[src/rtl/microsequencer_if.sv]
// microsequencer_if: bundle between the microsequencer, its microcode ROM and
// the datapath. The sequencer side uses the master modport.
//
// Handshake: a microword with wait=1 starts a memory access and completes on
// the first rising edge where mem_ready=1. In every cycle where wait=1 and
// mem_ready=0, stall is high, the sequencer holds all of its state, and the
// datapath must ignore ctrl (it qualifies its writes with ~stall).
`timescale 1ns/1ps
interface microsequencer_if #(
  parameter int OPCODE_W   = 8,
  parameter int UADDR_W    = 6,
  parameter int CTRL_W     = 20,
  parameter int FLAG_SEL_W = 2
);
  localparam int FLAG_W  = 2 ** FLAG_SEL_W;
  localparam int UWORD_W = CTRL_W + UADDR_W + FLAG_SEL_W + 5;

  logic [OPCODE_W-1:0] opcode;
  logic [FLAG_W-1:0]   flags;
  logic                mem_ready;
  logic [UWORD_W-1:0]  uword;
  logic [UADDR_W-1:0]  uaddr;
  logic [CTRL_W-1:0]   ctrl;
  logic                stall;
  logic                instr_done;
  logic                uerr;

  modport master (
    input  opcode, flags, mem_ready, uword,
    output uaddr, ctrl, stall, instr_done, uerr
  );

  modport slave (
    output opcode, flags, mem_ready, uword,
    input  uaddr, ctrl, stall, instr_done, uerr
  );
endinterface

[src/rtl/microsequencer.sv]
// microsequencer: micro-PC sequencer for the microcoded accumulator CPU.
// Drives a combinational microcode ROM address and forwards the ROM control
// field. Supports NEXT/JUMP/DISPATCH/CBRANCH/CALL/RET/END and memory stalls.
// Optional feature macro: MICROSEQ_STACK_EN enables the microsubroutine
// return stack (CALL/RET and the sticky uerr flag). Without it CALL acts as
// JUMP, RET returns to word 0 without instr_done, and uerr is 0.
// The uPC itself is the sequencer state and is always visible on uaddr.
`timescale 1ns/1ps
module microsequencer #(
  parameter int OPCODE_W    = 8,
  parameter int UADDR_W     = 6,
  parameter int CTRL_W      = 20,
  parameter int FLAG_SEL_W  = 2,
  parameter int STACK_DEPTH = 2
) (
  input logic              clk,
  input logic              res,
  microsequencer_if.master bus
);
  localparam int TGT_LSB  = CTRL_W;
  localparam int SEL_LSB  = TGT_LSB + UADDR_W;
  localparam int POL_BIT  = SEL_LSB + FLAG_SEL_W;
  localparam int WAIT_BIT = POL_BIT + 1;
  localparam int SEQ_LSB  = WAIT_BIT + 1;

  localparam logic [2:0] SEQ_NEXT     = 3'd0;
  localparam logic [2:0] SEQ_JUMP     = 3'd1;
  localparam logic [2:0] SEQ_DISPATCH = 3'd2;
  localparam logic [2:0] SEQ_CBRANCH  = 3'd3;
  localparam logic [2:0] SEQ_CALL     = 3'd4;
  localparam logic [2:0] SEQ_RET      = 3'd5;
  localparam logic [2:0] SEQ_END      = 3'd6;

  if (STACK_DEPTH < 1) begin : g_depth_check
    $error("microsequencer: STACK_DEPTH must be at least 1");
  end

  logic [CTRL_W-1:0]     f_ctrl;
  logic [UADDR_W-1:0]    f_target;
  logic [FLAG_SEL_W-1:0] f_cond_sel;
  logic                  f_cond_pol;
  logic                  f_wait;
  logic [2:0]            f_seq;

  assign f_ctrl     = bus.uword[CTRL_W-1:0];
  assign f_target   = bus.uword[TGT_LSB +: UADDR_W];
  assign f_cond_sel = bus.uword[SEL_LSB +: FLAG_SEL_W];
  assign f_cond_pol = bus.uword[POL_BIT];
  assign f_wait     = bus.uword[WAIT_BIT];
  assign f_seq      = bus.uword[SEQ_LSB +: 3];

  logic [UADDR_W-1:0] upc;
  logic [UADDR_W-1:0] upc_inc;
  logic [UADDR_W-1:0] upc_disp;
  logic [UADDR_W-1:0] upc_nxt;
  logic               stall_int;
  logic               cond_hit;
  logic               is_end;

  // All uPC arithmetic wraps modulo the microprogram depth.
  assign upc_inc   = upc + UADDR_W'(1);
  assign upc_disp  = f_target + UADDR_W'(bus.opcode);
  assign cond_hit  = (bus.flags[f_cond_sel] == f_cond_pol);
  assign stall_int = f_wait & ~bus.mem_ready;

`ifdef MICROSEQ_STACK_EN
  localparam int SP_W  = $clog2(STACK_DEPTH + 1);
  localparam int IDX_W = (STACK_DEPTH > 1) ? $clog2(STACK_DEPTH) : 1;

  logic [SP_W-1:0]    sp;
  logic [UADDR_W-1:0] stack_mem [STACK_DEPTH];
  logic [IDX_W-1:0]   push_idx;
  logic [IDX_W-1:0]   top_idx;
  logic               stack_full;
  logic               stack_empty;
  logic               do_push;
  logic               do_pop;
  logic               err_set;
  logic               uerr_q;

  assign stack_full  = (sp == SP_W'(STACK_DEPTH));
  assign stack_empty = (sp == '0);
  assign push_idx    = IDX_W'(sp);
  assign top_idx     = IDX_W'(sp - SP_W'(1));
`endif

  // Next-uPC selection and stack/error side effects for the current microword.
  always_comb begin
    upc_nxt = upc_inc;
    is_end  = 1'b0;
`ifdef MICROSEQ_STACK_EN
    do_push = 1'b0;
    do_pop  = 1'b0;
    err_set = 1'b0;
`endif
    case (f_seq)
      SEQ_JUMP:     upc_nxt = f_target;
      SEQ_DISPATCH: upc_nxt = upc_disp;
      SEQ_CBRANCH:  if (cond_hit) upc_nxt = f_target;
      SEQ_CALL: begin
        // Overflow drops the return address but still takes the jump.
        upc_nxt = f_target;
`ifdef MICROSEQ_STACK_EN
        if (stack_full) err_set = 1'b1;
        else            do_push = 1'b1;
`endif
      end
      SEQ_RET: begin
`ifdef MICROSEQ_STACK_EN
        if (stack_empty) begin
          upc_nxt = '0;
          err_set = 1'b1;
        end else begin
          upc_nxt = stack_mem[top_idx];
          do_pop  = 1'b1;
        end
`else
        upc_nxt = '0;
`endif
      end
      SEQ_END: begin
        upc_nxt = '0;
        is_end  = 1'b1;
      end
      default: upc_nxt = upc_inc;
    endcase
  end

  // uPC register: advances once per unstalled cycle.
  always_ff @(posedge clk or negedge res) begin
    if (!res)            upc <= '0;
    else if (!stall_int) upc <= upc_nxt;
  end

`ifdef MICROSEQ_STACK_EN
  // Return stack, stack pointer and sticky error; all frozen while stalled.
  always_ff @(posedge clk or negedge res) begin
    if (!res) begin
      sp     <= '0;
      uerr_q <= 1'b0;
      for (int i = 0; i < STACK_DEPTH; i++) stack_mem[i] <= '0;
    end else if (!stall_int) begin
      if (do_push) begin
        stack_mem[push_idx] <= upc_inc;
        sp                  <= sp + SP_W'(1);
      end
      if (do_pop)  sp     <= sp - SP_W'(1);
      if (err_set) uerr_q <= 1'b1;
    end
  end

  assign bus.uerr = uerr_q;
`else
  assign bus.uerr = 1'b0;
`endif

  assign bus.uaddr      = upc;
  assign bus.ctrl       = res ? f_ctrl : '0;
  assign bus.stall      = stall_int;
  assign bus.instr_done = res & ~stall_int & is_end;
endmodule

[src/flat_wrapper.sv]
// flat-port wrapper written by rule: the top's interface ports become plain ports
module microsequencer_flat 
#(
  parameter int OPCODE_W    = 8,
  parameter int UADDR_W     = 6,
  parameter int CTRL_W      = 20,
  parameter int FLAG_SEL_W  = 2,
  parameter int STACK_DEPTH = 2
)
  (clk, res, bus_opcode, bus_flags, bus_mem_ready, bus_uword, bus_uaddr, bus_ctrl, bus_stall, bus_instr_done, bus_uerr);
  microsequencer_if #(.OPCODE_W(OPCODE_W), .UADDR_W(UADDR_W), .CTRL_W(CTRL_W), .FLAG_SEL_W(FLAG_SEL_W)) bus_i ();
  input logic clk;
  input logic res;
  input wire logic [$bits(bus_i.opcode)-1:0] bus_opcode;
  input wire logic [$bits(bus_i.flags)-1:0] bus_flags;
  input wire logic [$bits(bus_i.mem_ready)-1:0] bus_mem_ready;
  input wire logic [$bits(bus_i.uword)-1:0] bus_uword;
  output wire logic [$bits(bus_i.uaddr)-1:0] bus_uaddr;
  output wire logic [$bits(bus_i.ctrl)-1:0] bus_ctrl;
  output wire logic [$bits(bus_i.stall)-1:0] bus_stall;
  output wire logic [$bits(bus_i.instr_done)-1:0] bus_instr_done;
  output wire logic [$bits(bus_i.uerr)-1:0] bus_uerr;
  assign bus_i.opcode = bus_opcode;
  assign bus_i.flags = bus_flags;
  assign bus_i.mem_ready = bus_mem_ready;
  assign bus_i.uword = bus_uword;
  assign bus_uaddr = bus_i.uaddr;
  assign bus_ctrl = bus_i.ctrl;
  assign bus_stall = bus_i.stall;
  assign bus_instr_done = bus_i.instr_done;
  assign bus_uerr = bus_i.uerr;
  microsequencer #(.OPCODE_W(OPCODE_W), .UADDR_W(UADDR_W), .CTRL_W(CTRL_W), .FLAG_SEL_W(FLAG_SEL_W), .STACK_DEPTH(STACK_DEPTH)) u_core (.clk(clk), .res(res), .bus(bus_i));
endmodule
[config.mk]
export PLATFORM = ihp-sg13g2
export DESIGN_NAME = microsequencer_flat
export DESIGN_NICKNAME = d
export VERILOG_FILES = /design/src/rtl/microsequencer_if.sv /design/src/rtl/microsequencer.sv /design/src/flat_wrapper.sv
export SDC_FILE = /design/constraint.sdc
export NUM_CORES = 1
export LEC_CHECK = 0
export CELL_PAD_IN_SITES_DETAIL_PLACEMENT = 0
export CELL_PAD_IN_SITES_GLOBAL_PLACEMENT = 1
export CORE_MARGIN = 30
export CORE_UTILIZATION = 44
export CTS_BUF_LIST = sg13g2_buf_16
export CTS_CLUSTER_SIZE = 6
export DETAILED_ROUTE_END_ITERATION = 6
export DONT_BUFFER_PORTS = 1
export PLACE_DENSITY_LB_ADDON = 0.1
export SYNTH_ARGS = -nofsm -noshare
export SYNTH_HDL_FRONTEND = slang
export SYNTH_SLANG_ARGS = --single-unit
[constraint.sdc]
create_clock -name clk -period 1.7 [get_ports clk]
set_input_delay 0.255 -clock clk [delete_from_list [all_inputs] [get_ports clk]]
set_output_delay 0.255 -clock clk [all_outputs]
set_load 0.01 [all_outputs]
[ihp-sg13g2_excerpts/config.mk]
# From ihp-sg13g2/config.mk (excerpt)
# A value set with ?= is a default, which the design's own settings replace.
export DONT_USE_CELLS += \
sg13g2_lgcp_1 \
sg13g2_sighold \
sg13g2_slgcp_1 \
sg13g2_dfrbp_2
export CORE_MARGIN ?= 17.5
export PLACE_DENSITY ?= 0.65
export MIN_ROUTING_LAYER    ?= Metal2
export MAX_ROUTING_LAYER    ?= Metal5
[ihp-sg13g2_excerpts/tech.lef]
# From ihp-sg13g2/lef/sg13g2_tech.lef (excerpt)
LAYER Metal2
  TYPE ROUTING ;
  DIRECTION VERTICAL ;
  PITCH 0.48 ;
  WIDTH 0.20 ;
END Metal2
LAYER Metal3
  TYPE ROUTING ;
  DIRECTION HORIZONTAL ;
  PITCH 0.42 ;
  WIDTH 0.20 ;
END Metal3
LAYER Metal4
  TYPE ROUTING ;
  DIRECTION VERTICAL ;
  PITCH 0.48 ;
  WIDTH 0.20 ;
END Metal4
LAYER Metal5
  TYPE ROUTING ;
  DIRECTION HORIZONTAL ;
  PITCH 0.42 ;
  WIDTH 0.20 ;
END Metal5
# From ihp-sg13g2/lef/sg13g2_stdcell.lef (excerpt)
SITE CoreSite
  CLASS CORE ;
  SIZE 0.48 BY 3.78 ;
END CoreSite
[ihp-sg13g2_excerpts/setRC.tcl]
# From ihp-sg13g2/setRC.tcl (excerpt)
# Resistance in kohm and capacitance in pF, per um of wire. Final timing uses extracted values instead.
set_layer_rc -layer Metal2 -resistance 2.53519E-03 -capacitance 1.69121E-04
set_layer_rc -layer Metal3 -resistance 1.54329E-03 -capacitance 1.82832E-04
set_layer_rc -layer Metal4 -resistance 6.31424E-04 -capacitance 1.66454E-04
set_layer_rc -layer Metal5 -resistance 6.84051E-04 -capacitance 8.57431E-05
set_wire_rc -signal -resistance 2.07259E-03 -capacitance 1.73072E-04
set_wire_rc -clock -resistance 2.48603E-03 -capacitance 1.44812E-04
[ihp-sg13g2_excerpts/cells.lib]
/* Excerpt of the cell library that the flow read, with its values unchanged. Cells: for some kinds
   of gate, the type with the most instances after synthesis (run 1). It also covers part of the
   worst setup path after synthesis (run 1). Delay tables are given for some arcs of that path, cut
   to the rows and columns near its slews and loads. Of an arc's conditions, only those that set its
   delay on the path are kept. Everything else is left out. */
/* ihp-sg13g2/lib/sg13g2_stdcell_typ_1p20V_25C.lib */
library (sg13g2_stdcell_typ_1p20V_25C) {
  delay_model : table_lookup;
  capacitive_load_unit (1,pf);
  leakage_power_unit : "1pW";
  time_unit : "1ns";
  voltage_unit : "1V";
  nom_temperature : 25;
  nom_voltage : 1.2;
  operating_conditions (sg13g2_stdcell_typ_1p20V_25C) {
    process : 1;
    temperature : 25;
    voltage : 1.2;
  }
  lu_table_template (TIMING_DELAY_7x7ds1) {
    variable_1 : input_net_transition;
    variable_2 : total_output_net_capacitance;
  }
  cell (sg13g2_a221oi_1) {
    area : 14.5152;
    pin (Y) {
      direction : "output";
      function : "!((A1*A2)+(B1*B2)+C1)";
      timing () {
        related_pin : "A2";
        timing_sense : negative_unate;
        timing_type : combinational;
        when : "(A1 * B1 * !B2 * !C1)";
        cell_rise (TIMING_DELAY_7x7ds1) {
          index_1 ("0.0186, 0.0966");
          index_2 ("0.001, 0.0234");
          values ( \
            "0.118621, 0.318279", \
            "0.148888, 0.349803" \
          );
        }
      }
    }
    pin (A1) {
      direction : "input";
      capacitance : 0.00296655;
    }
    pin (A2) {
      direction : "input";
      capacitance : 0.00300247;
    }
    pin (B1) {
      direction : "input";
      capacitance : 0.00292453;
    }
    pin (B2) {
      direction : "input";
      capacitance : 0.00302059;
    }
    pin (C1) {
      direction : "input";
      capacitance : 0.0028559;
    }
  }
  cell (sg13g2_a22oi_1) {
    area : 10.8486;
    cell_leakage_power : 138.865;
    pin (Y) {
      direction : "output";
      function : "!((A1*A2)+(B1*B2))";
      timing () {
        related_pin : "A2";
        timing_sense : negative_unate;
        timing_type : combinational;
        when : "(A1 * B1)";
        cell_rise (TIMING_DELAY_7x7ds1) {
          index_1 ("0.0186, 0.0966");
          index_2 ("0.001, 0.0234");
          values ( \
            "0.0613914, 0.19217", \
            "0.0914372, 0.225951" \
          );
        }
      }
    }
    pin (A1) {
      direction : "input";
      capacitance : 0.00310361;
    }
    pin (A2) {
      direction : "input";
      capacitance : 0.00309569;
    }
    pin (B1) {
      direction : "input";
      capacitance : 0.00303787;
    }
    pin (B2) {
      direction : "input";
      capacitance : 0.00301539;
    }
  }
  cell (sg13g2_and2_1) {
    area : 9.072;
    cell_leakage_power : 137.61;
    pin (X) {
      direction : "output";
      function : "(A*B)";
    }
    pin (A) {
      direction : "input";
      capacitance : 0.00254256;
    }
    pin (B) {
      direction : "input";
      capacitance : 0.00253612;
    }
  }
  cell (sg13g2_mux4_1) {
    area : 38.1024;
    pin (X) {
      direction : "output";
      function : "(A0*(!S0*!S1))+(A1*(S0*!S1))+(A2*(!S0*S1))+(A3*(S0*S1))";
      timing () {
        related_pin : "S0";
        timing_sense : negative_unate;
        timing_type : combinational;
        when : "(A2 * !A3 * S1)";
        cell_fall (TIMING_DELAY_7x7ds1) {
          index_1 ("0.0186, 0.0966");
          index_2 ("0.001, 0.0234");
          values ( \
            "0.194835, 0.275779", \
            "0.234428, 0.315231" \
          );
        }
      }
    }
    pin (A0) {
      direction : "input";
      capacitance : 0.0027824;
    }
    pin (A1) {
      direction : "input";
      capacitance : 0.00275974;
    }
    pin (A2) {
      direction : "input";
      capacitance : 0.00278105;
    }
    pin (A3) {
      direction : "input";
      capacitance : 0.00284281;
    }
    pin (S0) {
      direction : "input";
      capacitance : 0.00824878;
    }
    pin (S1) {
      direction : "input";
      capacitance : 0.00501805;
    }
  }
  cell (sg13g2_nand3b_1) {
    area : 12.7008;
    pin (Y) {
      direction : "output";
      function : "!(!A_N*B*C)";
      timing () {
        related_pin : "C";
        timing_sense : negative_unate;
        timing_type : combinational;
        cell_fall (TIMING_DELAY_7x7ds1) {
          index_1 ("0.0186, 0.0966, 0.174");
          index_2 ("0.001, 0.0234");
          values ( \
            "0.0602347, 0.196311", \
            "0.0852217, 0.226951", \
            "0.10193, 0.253028" \
          );
        }
      }
    }
    pin (A_N) {
      direction : "input";
      capacitance : 0.00222256;
    }
    pin (B) {
      direction : "input";
      capacitance : 0.00297309;
    }
    pin (C) {
      direction : "input";
      capacitance : 0.00298984;
    }
  }
  cell (sg13g2_nor2_1) {
    area : 7.2576;
    cell_leakage_power : 82.9235;
    pin (Y) {
      direction : "output";
      function : "!(A+B)";
    }
    pin (A) {
      direction : "input";
      capacitance : 0.00304068;
    }
    pin (B) {
      direction : "input";
      capacitance : 0.00291906;
    }
  }
  cell (sg13g2_o21ai_1) {
    area : 9.072;
    cell_leakage_power : 126.64;
    pin (Y) {
      direction : "output";
      function : "!((A1+A2)*B1)";
      timing () {
        related_pin : "A1";
        timing_sense : negative_unate;
        timing_type : combinational;
        cell_fall (TIMING_DELAY_7x7ds1) {
          index_1 ("0.174, 0.3294");
          index_2 ("0.001, 0.0234, 0.039");
          values ( \
            "0.089886, 0.206298, 0.274053", \
            "0.11147, 0.254549, 0.329951" \
          );
        }
      }
    }
    pin (A1) {
      direction : "input";
      capacitance : 0.00337155;
    }
    pin (A2) {
      direction : "input";
      capacitance : 0.0033406;
    }
    pin (B1) {
      direction : "input";
      capacitance : 0.00320963;
    }
  }
  cell (sg13g2_xor2_1) {
    area : 14.5152;
    pin (X) {
      direction : "output";
      function : "(A^B)";
      timing () {
        related_pin : "B";
        timing_sense : positive_unate;
        timing_type : combinational;
        when : "!A";
        cell_fall (TIMING_DELAY_7x7ds1) {
          index_1 ("0.0186, 0.0966");
          index_2 ("0.001, 0.0234");
          values ( \
            "0.0809645, 0.141876", \
            "0.112178, 0.174534" \
          );
        }
      }
    }
    pin (A) {
      direction : "input";
      capacitance : 0.00574527;
    }
    pin (B) {
      direction : "input";
      capacitance : 0.00513561;
    }
  }
}
== After elaboration in Yosys (flattened, before gate mapping) ==
Index checks and enable logic that the tools add are counted.

* Add/subtract/negate cells: 2
* Multipliers: 0
* Divide/modulo/power cells: 0
* Magnitude comparators: 1
* Equal/unequal tests: 7
* Shifts and indexed selects: 0
* Mux-type cells: 6
* Bitwise logic cells: 5
* Reduce and logical (&&, ||, !) cells: 2

{| class="wikitable"
|+ Operators by type and width
! kind !! number
|-
| one-hot mux 6 bit (4 select lines) || 1
|-
| two-way mux 20 bit || 1
|-
| == test 3 bit (second input constant) || 3
|-
| adder 6 x 1 -> 6 bit (second input constant) || 1
|-
| adder 6 bit || 1
|-
| == test 3 x 2 -> 1 bit (second input constant) || 2
|-
| two-way mux 6 bit || 1
|-
| OR reduction 2 bit || 2
|-
| AND 1 bit || 3
|-
| == test 3 x 1 -> 1 bit (second input constant) || 1
|-
| < comparator 2 x 3 -> 1 bit (second input constant) || 1
|-
| binary-select mux 1 bit (select 2 bit) || 1
|-
| two-way mux 1 bit || 2
|-
| NOT 1 bit || 2
|-
| == test 1 bit || 1
|}

* Bits in registers: 6
* Bits in latches: 0
* Bits in writable memories: 0
* Memory bits (read-only): 0
* Input port bits: 48
* Word-level logic and storage cells: 24
* Memories kept: 0

== Longest topological paths before layout ==
Gate-level depths: netlist (run 1).

* Depth after elaboration: 5
* Mapped depth: 7
* Mapped depth without buffers: 6

== Least setup slack after synthesis (run 1) ==
OpenSTA, ideal clock, no wires.

* Path kind: input port to flip-flop
* Start point: input bus_uword[26]
* End point: register u_core.upc[5], in the netlist u_core.bus.uaddr[5]
* Data arrival time: 1,175 ps
* Required time: 1,574 ps
* Path slack: 399 ps
* Cell stages on the path: 6
* Path buffers: 0
* Cell sequence: mux4_1 -> xor2_1 -> a221oi_1 -> o21ai_1 -> a22oi_1 -> nand3b_1

* Cells in the longest elaborated chain, start to end: 5

{| class="wikitable"
|+ Ends and longest elaborated chain
! element !! RTL line !! RTL
|-
| from (decl) || flat_wrapper.sv:17 || <nowiki>input wire logic [$bits(bus_i.uword)-1:0] bus_uword;</nowiki>
|-
| binary-select mux 1 bit (select 2 bit) || microsequencer.sv:63 || <nowiki>assign cond_hit = (bus.flags[f_cond_sel] == f_cond_pol);</nowiki>
|-
| two-way mux 1 bit (implied by the code) || microsequencer.sv:63 ||
|-
| == test 1 bit || microsequencer.sv:63 ||
|-
| two-way mux 6 bit || microsequencer.sv:99 || <nowiki>SEQ_CBRANCH: if (cond_hit) upc_nxt = f_target;</nowiki>
|-
| one-hot mux 6 bit (4 select lines) || microsequencer.sv:96 || <nowiki>case (f_seq)</nowiki>
|-
| to (signal assigned) || microsequencer.sv:132 || <nowiki>else if (!stall_int) upc <= upc_nxt;</nowiki>
|-
| to (decl) || microsequencer.sv:52 || <nowiki>logic [UADDR_W-1:0] upc;</nowiki>
|}

No other way between the ends. The select of a mux whose other input is x is not followed.
A chain may end at the register's enable or synchronous reset.

== Worst setup path after layout (run 1) ==
Ends and elaborated chain as after synthesis.

== Cells and area after synthesis (run 1), for the excerpt's cell types ==
{| class="wikitable"
|+ Cells by type
! library cell !! number !! area of all instances (µm²)
|-
| and2_1 || 31 || 281.2
|-
| nor2_1 || 14 || 101.6
|-
| o21ai_1 || 13 || 117.9
|-
| a22oi_1 || 7 || 75.9
|-
| xor2_1 || 5 || 72.6
|-
| a221oi_1 || 4 || 58.1
|-
| nand3b_1 || 2 || 25.4
|-
| mux4_1 || 1 || 38.1
|-
| other types (23) || 68 || 927.2
|-
| all cells || 145 || 1,698.0
|}

== Cell delays on the worst setup path before layout (run 1) ==
OpenSTA, ideal clock, no wires.

* Path kind: input port to flip-flop
* Arrival at the input port: 0.2550 ns

{| class="wikitable"
|+ Arc by arc
! library cell !! timing arc !! transitions !! input slew (ns) !! fanout !! load capacitance (pF) !! arc delay (ns) !! arrival at the output (ns)
|-
| mux4_1 || S0 to X || rise to fall || 0.0000 || 2 || 0.0101 || 0.2184 || 0.4734
|-
| xor2_1 || B to X || fall to fall || 0.0603 || 4 || 0.0119 || 0.1277 || 0.6011
|-
| a221oi_1 || A2 to Y || fall to rise || 0.0932 || 5 || 0.0164 || 0.2855 || 0.8865
|-
| o21ai_1 || A1 to Y || rise to fall || 0.2708 || 1 || 0.0030 || 0.1155 || 1.0020
|-
| a22oi_1 || A2 to Y || fall to rise || 0.0682 || 1 || 0.0031 || 0.0930 || 1.0950
|-
| nand3b_1 || C to Y || rise to fall || 0.0714 || 1 || 0.0014 || 0.0798 || 1.1749
|}

* Data arrival time: 1.1749 ns
* Required time: 1.5738 ns
* Path slack: 0.3989 ns

==> out/results.tsv, run 1 <==
stage	metric	value	unit
status	outcome	finished, final reports clean	
die	row cnt	16	
clocking	number of post-CTS setup repair buffers	0	
cells_and_area	Final Non-Filler Cells	144	
pwr	Reg power frac	0.360	
place	post-DP HPWL	4.80	mm
drt	WL final	5.43	mm
die	core box area	3720	um^2
yosys	Synth top area share	0.173	
pwr	Clk pwr share	0.440	
die	# Taps	0	
drt	antenna-violating nets left	0	
yosys	Synth Cell Area	1700	um^2
yosys	top cells by area, synth	dfrbpq_1 (17%), and2_1 (17%), o21ai_1 (6.9%)	
place	routability cong.	0.509	
timing	RSZ-0062 raised after global routing	false	
yosys	synthesized area per cell	11.7	um^2
cells_and_area	area of the multi-input gates	1290	um^2
setup_path	startpoint type of the worst setup path	primary input	
cells_and_area	Largest register FFs	6	
clocking	CTS Buffer Depth	2	
drt	wl on Metal2	3.48	mm
clocking	H-tree levels	1	
clocking	worst skew pair latency	0.12	ns
timing	minimum clock period	1.34	ns
die	IO Pins	77	
yosys	sequential fraction of the synthesis area	0.173	
hold_path	HP Class	primary input to async pin	
global_routing	first-pass GRT wire length	7.44	mm
timing	f_max	746	MHz
drt	Routed Metal3 length	1.81	mm
global_routing	grt ovf	0	
yosys	synthesized flop and latch total	6	
yosys	Yosys Warn Count	1	
clocking	cts repair resizes	0	
pwr	P per Cell Area	397	nW/um^2
drt	Detailed Routing Iterations Pass 1	4	
clocking	CTS Hold Bufs	0	
timing	Final Max Tran Viols	0	
cells_and_area	Filler cells	245	
clocking	Root Driver	buf_16	
place	Placed Cells incl. Taps	141	
setup_path	WP data arrival	1.33	ns
drt	WL per Instance	37.7	um
pwr	Leak	126	nW
setup_path	crit path max fanout	5	
yosys	top_reg_cell synth	dfrbpq_1	
cells_and_area	most common cell after layout, fill and taps aside	and2_1	
timing	final hold viol count	0	
clocking	Worst-path clk slew	0.02	ns
global_routing	largest net degree at the start of global routing	28	
pwr	Power Internal	0.548	mW
yosys	cells after synthesis	145	
timing	final setup vio count	0	
timing	crit share post-route	0.788	
pwr	Gate power share	0.199	
setup_path	crit path kind	primary input to flip-flop	
die	Die X	122	um
drt	Via-to-Cell Ratio	6.88	
die	Die ar.	14900	um^2
timing	Total Neg Setup Slack	0	ns
drt	vias	991	
drt	Residual DRC	0	
timing	pins over their fanout limit	0	
die	initial core utilization	0.457	
cells_and_area	most frequent cells in the layout	and2_1 (31), nor2_1 (14), o21ai_1 (13), nand2_1 (7), a22oi_1 (7)	
drt	Initial DRC Count	42	
yosys	syn_nets	193	
die	Die Ht	122	um
setup_path	crit path capture type	flip-flop	
clocking	CTS buffer count	3	
timing	Max transition margin	0.854	
global_routing	vias in the first global route	967	
pwr	Net Switching	0.160	mW
cells_and_area	number of nets in the layout	194	
clocking	Sink Count	6	
cells_and_area	Synth-to-Final Area Change	4.91	%
cells_and_area	layout cell share with drive strength beyond 1	0.0486	
timing	Fin Clk Skew	0.00121	ns
timing	worst slew pin tran	0.366	ns
clocking	CTS tree	built	
cells_and_area	Reg area	294	um^2
place	port buffer count	0	
yosys	top cell type by total area after synthesis	dfrbpq_1	
global_routing	total track usage	0.0484	
run	max_cap viols	0	
pwr	Sw Share	0.226	
drt	Metal4 wire len	134	um
yosys	Synth cell types	31	
global_routing	initial antenna violation count	0	
cells_and_area	ANT cells	0	
setup_path	Worst EP required	1.69	ns
pwr	Peak VDD IR	1.66	mV
[routing by layer]
layer   part of all wire  global-route usage
Metal5                 0                   0
Metal4             0.025             0.00129
Metal3              0.33              0.0589
Metal2              0.64               0.144
[final cells by class]
type | instances | area share
Multi-Input combinational cell | 125 | 0.723
Sequential cell | 6 | 0.165
Clock buffer | 3 | 0.0764
Inverter | 7 | 0.0234
Timing Repair Buffer | 2 | 0.00815
Tie cell | 1 | 0.00407
[stage by stage]
| step | hold slack (ns) | setup WS, ns | instance area, um^2 | total power, mW | util |
|---|---|---|---|---|---|
| floorplan | 0.329 | 0.399 | 1700 | 0.372 | - |
| global placement | 0.362 | 0.249 | 1650 | 0.398 | 0.443 |
| detailed placement | 0.362 | 0.242 | 1650 | 0.399 | 0.443 |
| CTS | 0.235 | 0.370 | 1780 | 0.714 | 0.479 |
| global route | 0.237 | 0.254 | 1780 | 0.740 | 0.479 |
| finish | 0.236 | 0.360 | 1780 | 0.708 | 0.479 |
[power groups by stage]
| stage | logic (mW) | registers [mW] | clock network (mW) |
|---|---|---|---|
| finish | 0.141 | 0.255 | 0.312 |
| global route | 0.159 | 0.259 | 0.322 |
| CTS | 0.142 | 0.257 | 0.315 |
| detailed placement | 0.141 | 0.257 | 0 |
| global placement | 0.140 | 0.257 | 0 |
| floorplan | 0.124 | 0.247 | 0 |
[synth_stat cells (5+ instances only)]
library cell / count
nand2_1: 7
nor2_1: 14
a21oi_1: 5
a22oi_1: 7
and2_1: 31
o21ai_1: 13
xor2_1: 5
dfrbpq_1: 6
inv_1: 5
[kinds of logic after synthesis]
family                 after synthesis  share of synthesized area
multiplexers                         3                     0.0438
AND/OR/NAND/NOR                     83                      0.455
XOR/XNOR                             9                     0.0769
other                                1                    0.00427
AO/OA/AOI/OAI                       30                      0.183
buffers and inverters               13                     0.0641
flip-flops                           6                      0.173
[worst max-delay path: stages]
cell,delay [ns]
mux4_1,0.23
xor2_1,0.15
a221oi_1,0.37
o21ai_1,0.14
a22oi_1,0.11
nand3b_1,0.09
[worst paths after layout]
| kind | start | end | slack (ns) | depth (start not counted) |
|---|---|---|---|---|
| max | bus_uword[26] | u_core.bus.uaddr[5]$_DFFE_PN0N_ | 0.36 | 6 |
| min | res | u_core.bus.uaddr[5]$_DFFE_PN0N_ | 0.24 | 0 |
| max reg2reg | u_core.bus.uaddr[1]$_DFFE_PN0N_ | u_core.bus.uaddr[4]$_DFFE_PN0N_ | 0.52 | 6 |
| min reg2reg | u_core.bus.uaddr[1]$_DFFE_PN0N_ | u_core.bus.uaddr[1]$_DFFE_PN0N_ | 0.38 | 2 |
| max in group asynchronous | res | u_core.bus.uaddr[2]$_DFFE_PN0N_ | 1.44 | 0 |
| min in group clk | bus_uword[22] | u_core.bus.uaddr[2]$_DFFE_PN0N_ | 0.31 | 2 |
(Power assumes the default switching activity.)
==> run 2: changes to the inputs <==
Clock period 1.7 ns to 1.33 ns, I/O delays scaled along.
==> run 2 against run 1 <==
Compared with the run above: clock skew down 0.00088 ns; non-clock buffer count up 5; clock power up 29%; die area unchanged; final area up 2.0%; register-to-register slack worse by 0.33 ns; setup slack worse by 0.18 ns; sequential share of layout area down 0.33 points; combinational power up 43%; total power up 30%; critical endpoint unchanged; largest power group unchanged.
==> out/results.tsv, run 2 (synthesis gave the netlist of run 1 again) <==
stage	metric	value	unit	change
status	outcome	finished, final reports clean		unchanged
timing	Max transition margin	0.883		was 0.854
cells_and_area	number of nets in the layout	199		was 194
die	Die Ht	122	um	unchanged
drt	vias	1012		was 991
hold_path	HP Class	primary input to async pin		unchanged
drt	WL per Instance	35.9	um	was 37.7 um
cells_and_area	Filler cells	250		was 245
global_routing	first-pass GRT wire length	7.52	mm	was 7.44 mm
place	DP Area	1680	um^2	was 1650 um^2
setup_path	crit path kind	primary input to flip-flop		unchanged
pwr	P per Cell Area	505	nW/um^2	was 397 nW/um^2
drt	WL final	5.35	mm	was 5.43 mm
clocking	worst skew pair latency	0.12	ns	about the same
cells_and_area	Synth-to-Final Area Change	7.05	%	was 4.91%
setup_path	worst r2r src	u_core.bus.uaddr[2]$_DFFE_PN0N_		was u_core.bus.uaddr[1]$_DFFE_PN0N_
setup_path	WP data arrival	1.14	ns	was 1.33 ns
setup_path	RR Endpoint	u_core.bus.uaddr[4]$_DFFE_PN0N_		unchanged
drt	wl on Metal2	3.46	mm	was 3.48 mm
die	Die X	122	um	unchanged
setup_path	Reg2Reg Setup Slack	0.19	ns	was 0.52 ns
cells_and_area	most frequent cells in the layout	and2_1 (31), nor2_1 (14), o21ai_1 (13)		was and2_1 (31), nor2_1 (14), o21ai_1 (13), nand2_1 (7), a22oi_1 (7)
timing	Fin Clk Skew	0.000326	ns	was 0.00121 ns
drt	antenna-violating nets left	0		unchanged
setup_path	Worst R2R Path Depth	6		unchanged
clocking	CTS Hold Bufs	0		unchanged
drt	Residual DRC	0		unchanged
setup_path	startpoint type of the worst setup path	primary input		unchanged
die	Die ar.	14900	um^2	unchanged
global_routing	largest net degree at the start of global routing	28		unchanged
clocking	number of post-CTS setup repair buffers	0		unchanged
global_routing	vias in the first global route	1006		was 967
cells_and_area	ANT cells	0		unchanged
timing	crit share post-route	0.862		
die	core box area	3720	um^2	unchanged
timing	RSZ-0062 raised after global routing	false		unchanged
pwr	Reg power frac	0.342		was 0.360
clocking	CTS Buffer Depth	2		unchanged
timing	Total Neg Setup Slack	0	ns	unchanged
global_routing	initial antenna violation count	0		unchanged
clocking	CTS buffer count	3		unchanged
timing	minimum clock period	1.15	ns	
clocking	Sink Count	6		unchanged
drt	Initial DRC Count	23		was 42
place	routability cong.	0.511		was 0.509
place	port buffer count	0		unchanged
clocking	H-tree levels	1		unchanged
timing	worst slew pin tran	0.294	ns	was 0.366 ns
run	max_cap viols	0		unchanged
clocking	CTS tree	built		unchanged
drt	Via-to-Cell Ratio	6.79		was 6.88
drt	Detailed Routing Iterations Pass 1	4		unchanged
die	# Taps	0		unchanged
timing	final hold viol count	0		unchanged
global_routing	grt ovf	0		unchanged
setup_path	crit path capture type	flip-flop		unchanged
clocking	Root Driver	buf_16		unchanged
place	post-DP HPWL	4.87	mm	was 4.80 mm
die	IO Pins	77		unchanged
cells_and_area	cell area after layout	1820	um^2	was 1780 um^2
timing	f_max	872	MHz	
cells_and_area	fin util	0.489		was 0.479
timing	Final Max Tran Viols	0		unchanged
clocking	Worst-path clk slew	0.02	ns	about the same
pwr	Power Internal	0.707	mW	was 0.548 mW
setup_path	Worst EP required	1.32	ns	was 1.69 ns
pwr	Sw Share	0.231		was 0.226
pwr	Gate power share	0.220		was 0.199
drt	Metal4 wire len	82	um	was 134 um
pwr	Leak	124	nW	was 126 nW
cells_and_area	most common cell after layout, fill and taps aside	and2_1		unchanged
timing	pins over their fanout limit	0		unchanged
cells_and_area	Largest register FFs	6		unchanged
cells_and_area	layout cell share with drive strength beyond 1	0.0470		was 0.0486
clocking	cts repair resizes	0		unchanged
drt	Routed Metal3 length	1.81	mm	about the same
setup_path	crit path max fanout	5		unchanged
timing	final setup vio count	0		unchanged
pwr	Peak VDD IR	6.63	mV	was 1.66 mV
die	initial core utilization	0.457		unchanged
pwr	Clk pwr share	0.438		was 0.440
pwr	Net Switching	0.212	mW	was 0.160 mW
die	row cnt	16		unchanged
global_routing	total track usage	0.0475		was 0.0484
==> run 2: worst max-delay path, cell delays in order <==
cell and delay, ns:
mux4_1 0.23, xor2_1 0.12, a221oi_1 0.17, buf_1 0.16
o21ai_1 0.09, a22oi_1 0.09, nand3b_1 0.09
==> run 2: per-stage QoR <==
stage | hold WS [ns] | setup WS (ns) | total power [mW] | instances
5_1_grt | 0.183 | 0.0691 | 0.961 | 149
3_3_place_gp | 0.307 | 0.0616 | 0.517 | 146
3_5_place_dp | 0.307 | 0.0591 | 0.520 | 146
6_report | 0.181 | 0.183 | 0.919 | 149
2_1_floorplan | 0.297 | 0.0844 | 0.475 | 145
4_1_cts | 0.184 | 0.182 | 0.924 | 149
==> run 2: layout make-up <==
type,count,area [um^2],area share
inverters,7,41.7,0.0230
tie cells,1,7.26,0.00399
repair buffers,7,50.8,0.0279
multi-input cells,125,1290,0.709
flip-flops and latches,6,294,0.162
clock buffers,3,136,0.0749
==> run 2: power groups by stage <==
stage          combinational, mW  sequential (mW)  clock (mW)
4_1_cts                    0.204            0.316       0.404
6_report                   0.202            0.314       0.402
2_1_floorplan              0.159            0.316           0
3_3_place_gp               0.201            0.316           0
5_1_grt                    0.226            0.318       0.416
3_5_place_dp               0.203            0.317           0
==> run 2: worst max-delay path by stage <==
stage,startpoint,endpoint,slack [ns],cells after the start
4_1_cts,u_core.bus.uaddr[2]$_DFFE_PN0N_,u_core.bus.uaddr[4]$_DFFE_PN0N_,0.18,6
2_1_floorplan,bus_uword[26],u_core.bus.uaddr[5]$_DFFE_PN0N_,0.08,6
3_3_place_gp,bus_uword[26],u_core.bus.uaddr[5]$_DFFE_PN0N_,0.06,7
6_report,bus_uword[26],u_core.bus.uaddr[5]$_DFFE_PN0N_,0.18,7
3_5_place_dp,bus_uword[26],u_core.bus.uaddr[0]$_DFFE_PN0N_,0.06,7
5_1_grt,bus_uword[26],u_core.bus.uaddr[5]$_DFFE_PN0N_,0.07,7
==> run 2: layer usage <==
metal | GRT usage | vias to the layer above | part of all wire
Metal1 | - | 520 | -
Metal2 | 0.135 | 484 | 0.65
Metal3 | 0.0618 | 8 | 0.34
Metal4 | 0.00258 | 0 | 0.015
Metal5 | 0 | - | 0
==> run 3: changes to the inputs <==
Settings changed: CORE_UTILIZATION 44 to 39.
Clock period 1.33 ns to 1 ns, I/O delays scaled along.
==> run 3 against run 2 <==
Compared with the run above: register-to-register slack worse by 0.24 ns; sequential power up 30%; die area up 6.4%; the flow now finishes with violations (setup timing); clock power up 34%; flip-flop and latch count unchanged; global-route usage up 0.28 points; critical endpoint unchanged; cell count up 14%; largest power group unchanged; combinational power up 72%.
==> out/results.tsv, run 3 (synthesis gave the netlist of run 1 again) <==
stage	metric	value	unit	change
status	outcome	finished, violations left		was finished, final reports clean
status	failing checks	setup timing		
global_routing	total track usage	0.0503		was 0.0475
cells_and_area	most frequent cells in the layout	and2_1 (31), buf_1 (23), o21ai_1 (13), nor2_1 (12)		was and2_1 (31), nor2_1 (14), o21ai_1 (13)
timing	Hold Slack	0.132	ns	was 0.181 ns
clocking	Root Driver	buf_16		unchanged
timing	Max transition margin	0.912		was 0.883
drt	Via-to-Cell Ratio	6.49		was 6.79
setup_path	WP data arrival	1.11	ns	was 1.14 ns
drt	Residual DRC	0		unchanged
setup_path	Worst R2R Path Depth	6		unchanged
hold_path	HP Class	primary input to async pin		unchanged
place	port buffer count	0		unchanged
setup_path	startpoint type of the worst setup path	primary input		unchanged
setup_path	Crit. path cell count	8		was 7
timing	Final Max Tran Viols	0		unchanged
die	Die ar.	15900	um^2	was 14900 um^2
setup_path	crit path max fanout	5		unchanged
global_routing	vias in the first global route	1141		was 1006
clocking	CTS buffer count	3		unchanged
die	Die X	126	um	was 122 um
clocking	CTS Buffer Depth	2		unchanged
global_routing	largest net degree at the start of global routing	28		unchanged
cells_and_area	fin util	0.476		was 0.489
drt	WL final	5.96	mm	was 5.35 mm
global_routing	initial antenna violation count	0		unchanged
cells_and_area	Filler cells	282		was 250
timing	f_max	894	MHz	
drt	antenna-violating nets left	0		unchanged
timing	pins over their fanout limit	0		unchanged
clocking	CTS Hold Bufs	0		unchanged
setup_path	crit path capture type	flip-flop		unchanged
pwr	P per Cell Area	648	nW/um^2	was 505 nW/um^2
setup_path	Worst EP required	0.99	ns	was 1.32 ns
pwr	Peak VDD IR	2.04	mV	was 6.63 mV
cells_and_area	layout cell share with drive strength beyond 1	0.106		was 0.0470
die	row cnt	17		was 16
die	IO Pins	77		unchanged
timing	RSZ-0062 raised after global routing	true		was false
setup_path	Bufs and invs on worst path	2		was 1
cells_and_area	Synth-to-Final Area Change	17.5	%	was 7.05%
setup_path	CP max-delay cell	mux4_1		unchanged
global_routing	grt ovf	0		unchanged
timing	PnR worst setup slack	-0.119	ns	was 0.183 ns
clocking	Worst-path clk slew	0.02	ns	about the same
drt	Initial DRC Count	51		was 23
clocking	CTS tree	built		unchanged
die	# Taps	0		unchanged
timing	Total Neg Setup Slack	-0.477	ns	was 0 ns
cells_and_area	Reg area	301	um^2	was 294 um^2
timing	Fin Clk Skew	0.000406	ns	was 0.000326 ns
drt	vias	1104		was 1012
timing	worst slew pin tran	0.221	ns	was 0.294 ns
place	post-DP HPWL	5.19	mm	was 4.87 mm
die	initial core utilization	0.405		was 0.457
clocking	worst skew pair latency	0.12	ns	about the same
pwr	Leak	144	nW	was 124 nW
drt	Detailed Routing Iterations Pass 1	4		unchanged
timing	final hold viol count	0		unchanged
setup_path	Crit path max-delay family	compound AO/OA/AOI/OAI gates		unchanged
cells_and_area	number of nets in the layout	219		was 199
die	core box area	4190	um^2	was 3720 um^2
die	Die Ht	126	um	was 122 um
cells_and_area	area of the multi-input gates	1300	um^2	was 1290 um^2
timing	crit share post-route	1.12		
global_routing	first-pass GRT wire length	8.55	mm	was 7.52 mm
setup_path	CP peak stage delay	0.22	ns	was 0.23 ns
cells_and_area	most common cell after layout, fill and taps aside	and2_1		unchanged
timing	minimum clock period	1.12	ns	
clocking	Sink Count	6		unchanged
cells_and_area	ANT cells	0		unchanged
place	routability cong.	0.580		was 0.511
cells_and_area	Largest register FFs	6		unchanged
drt	WL per Instance	35.1	um	was 35.9 um
setup_path	crit-path cells	mux4_1, xor2_1, a221oi_1, buf_2, buf_2, o21ai_1, a22oi_1, nand3b_1		was mux4_1, xor2_1, a221oi_1, buf_1, o21ai_1, a22oi_1, nand3b_1
run	max_cap viols	0		unchanged
setup_path	crit path kind	primary input to flip-flop		unchanged
setup_path	most frequent CP cell	buf_2		
timing	final setup vio count	6		was 0
clocking	H-tree levels	1		unchanged
[run 3: final cells by class]
class                           count  area share
Clock buffer                        3      0.0682
Clock inverter                      1     0.00273
Inverter                            7      0.0209
Multi-Input combinational cell    125       0.652
Sequential cell                     6       0.151
Tie cell                            1     0.00364
Timing Repair Buffer               27       0.102
[run 3: routing by layer]
layer,global-route usage,vias to the layer above,wire length [um]
Metal5,0,-,0
Metal4,0.000292,0,110
Metal3,0.0795,20,2550
Metal2,0.127,523,3290
Metal1,-,561,-
[run 3: worst register-to-register path: cells and delay by family (launching register included)]
kind / cells / stage delay [ns]
AOI/OAI and AO/OA: 2 / 0.12
xor gates and xnor gates: 1 / 0.16
DFF: 1 / 0.18
muxes: 1 / 0.14
and+or+nand+nor: 2 / 0.31
[run 3: report_power, final]
| group | internal, mW | switching (mW) | total [mW] |
|---|---|---|---|
| logic | 0.154 | 0.193 | 0.347 |
| clock network | 0.438 | 0.0992 | 0.537 |
| registers | 0.392 | 0.0169 | 0.409 |
| total | 0.983 | 0.309 | 1.29 |
[run 3: final timing paths]
check	start	slack [ns]	endpoint
hold / removal	res	0.13	u_core.bus.uaddr[0]$_DFFE_PN0N_
hold reg to reg	u_core.bus.uaddr[4]$_DFFE_PN0N_	0.39	u_core.bus.uaddr[4]$_DFFE_PN0N_
min in group clk	bus_uword[22]	0.19	u_core.bus.uaddr[2]$_DFFE_PN0N_
max in group asynchronous	res	0.85	u_core.bus.uaddr[4]$_DFFE_PN0N_
setup reg to reg	u_core.bus.uaddr[3]$_DFFE_PN0N_	-0.05	u_core.bus.uaddr[4]$_DFFE_PN0N_
setup / recovery	bus_uword[26]	-0.12	u_core.bus.uaddr[5]$_DFFE_PN0N_
[run 3: timing repair]
action                                  CTS  global route
setup buffers                             4             2
endpoints found under the setup margin    6             6
pin swaps                                 7             6
gates resized for setup                   2             2
[run 3: through the flow]
step	cells	area, um^2	setup WS, ns	total power, mW
final	170	2000	-0.119	1.29
after CTS	168	1970	-0.103	1.29
after detailed placement	160	1800	-0.236	0.737
after global placement	160	1800	-0.253	0.733
after floorplan	145	1710	-0.163	0.639
after global routing	170	2000	-0.257	1.36
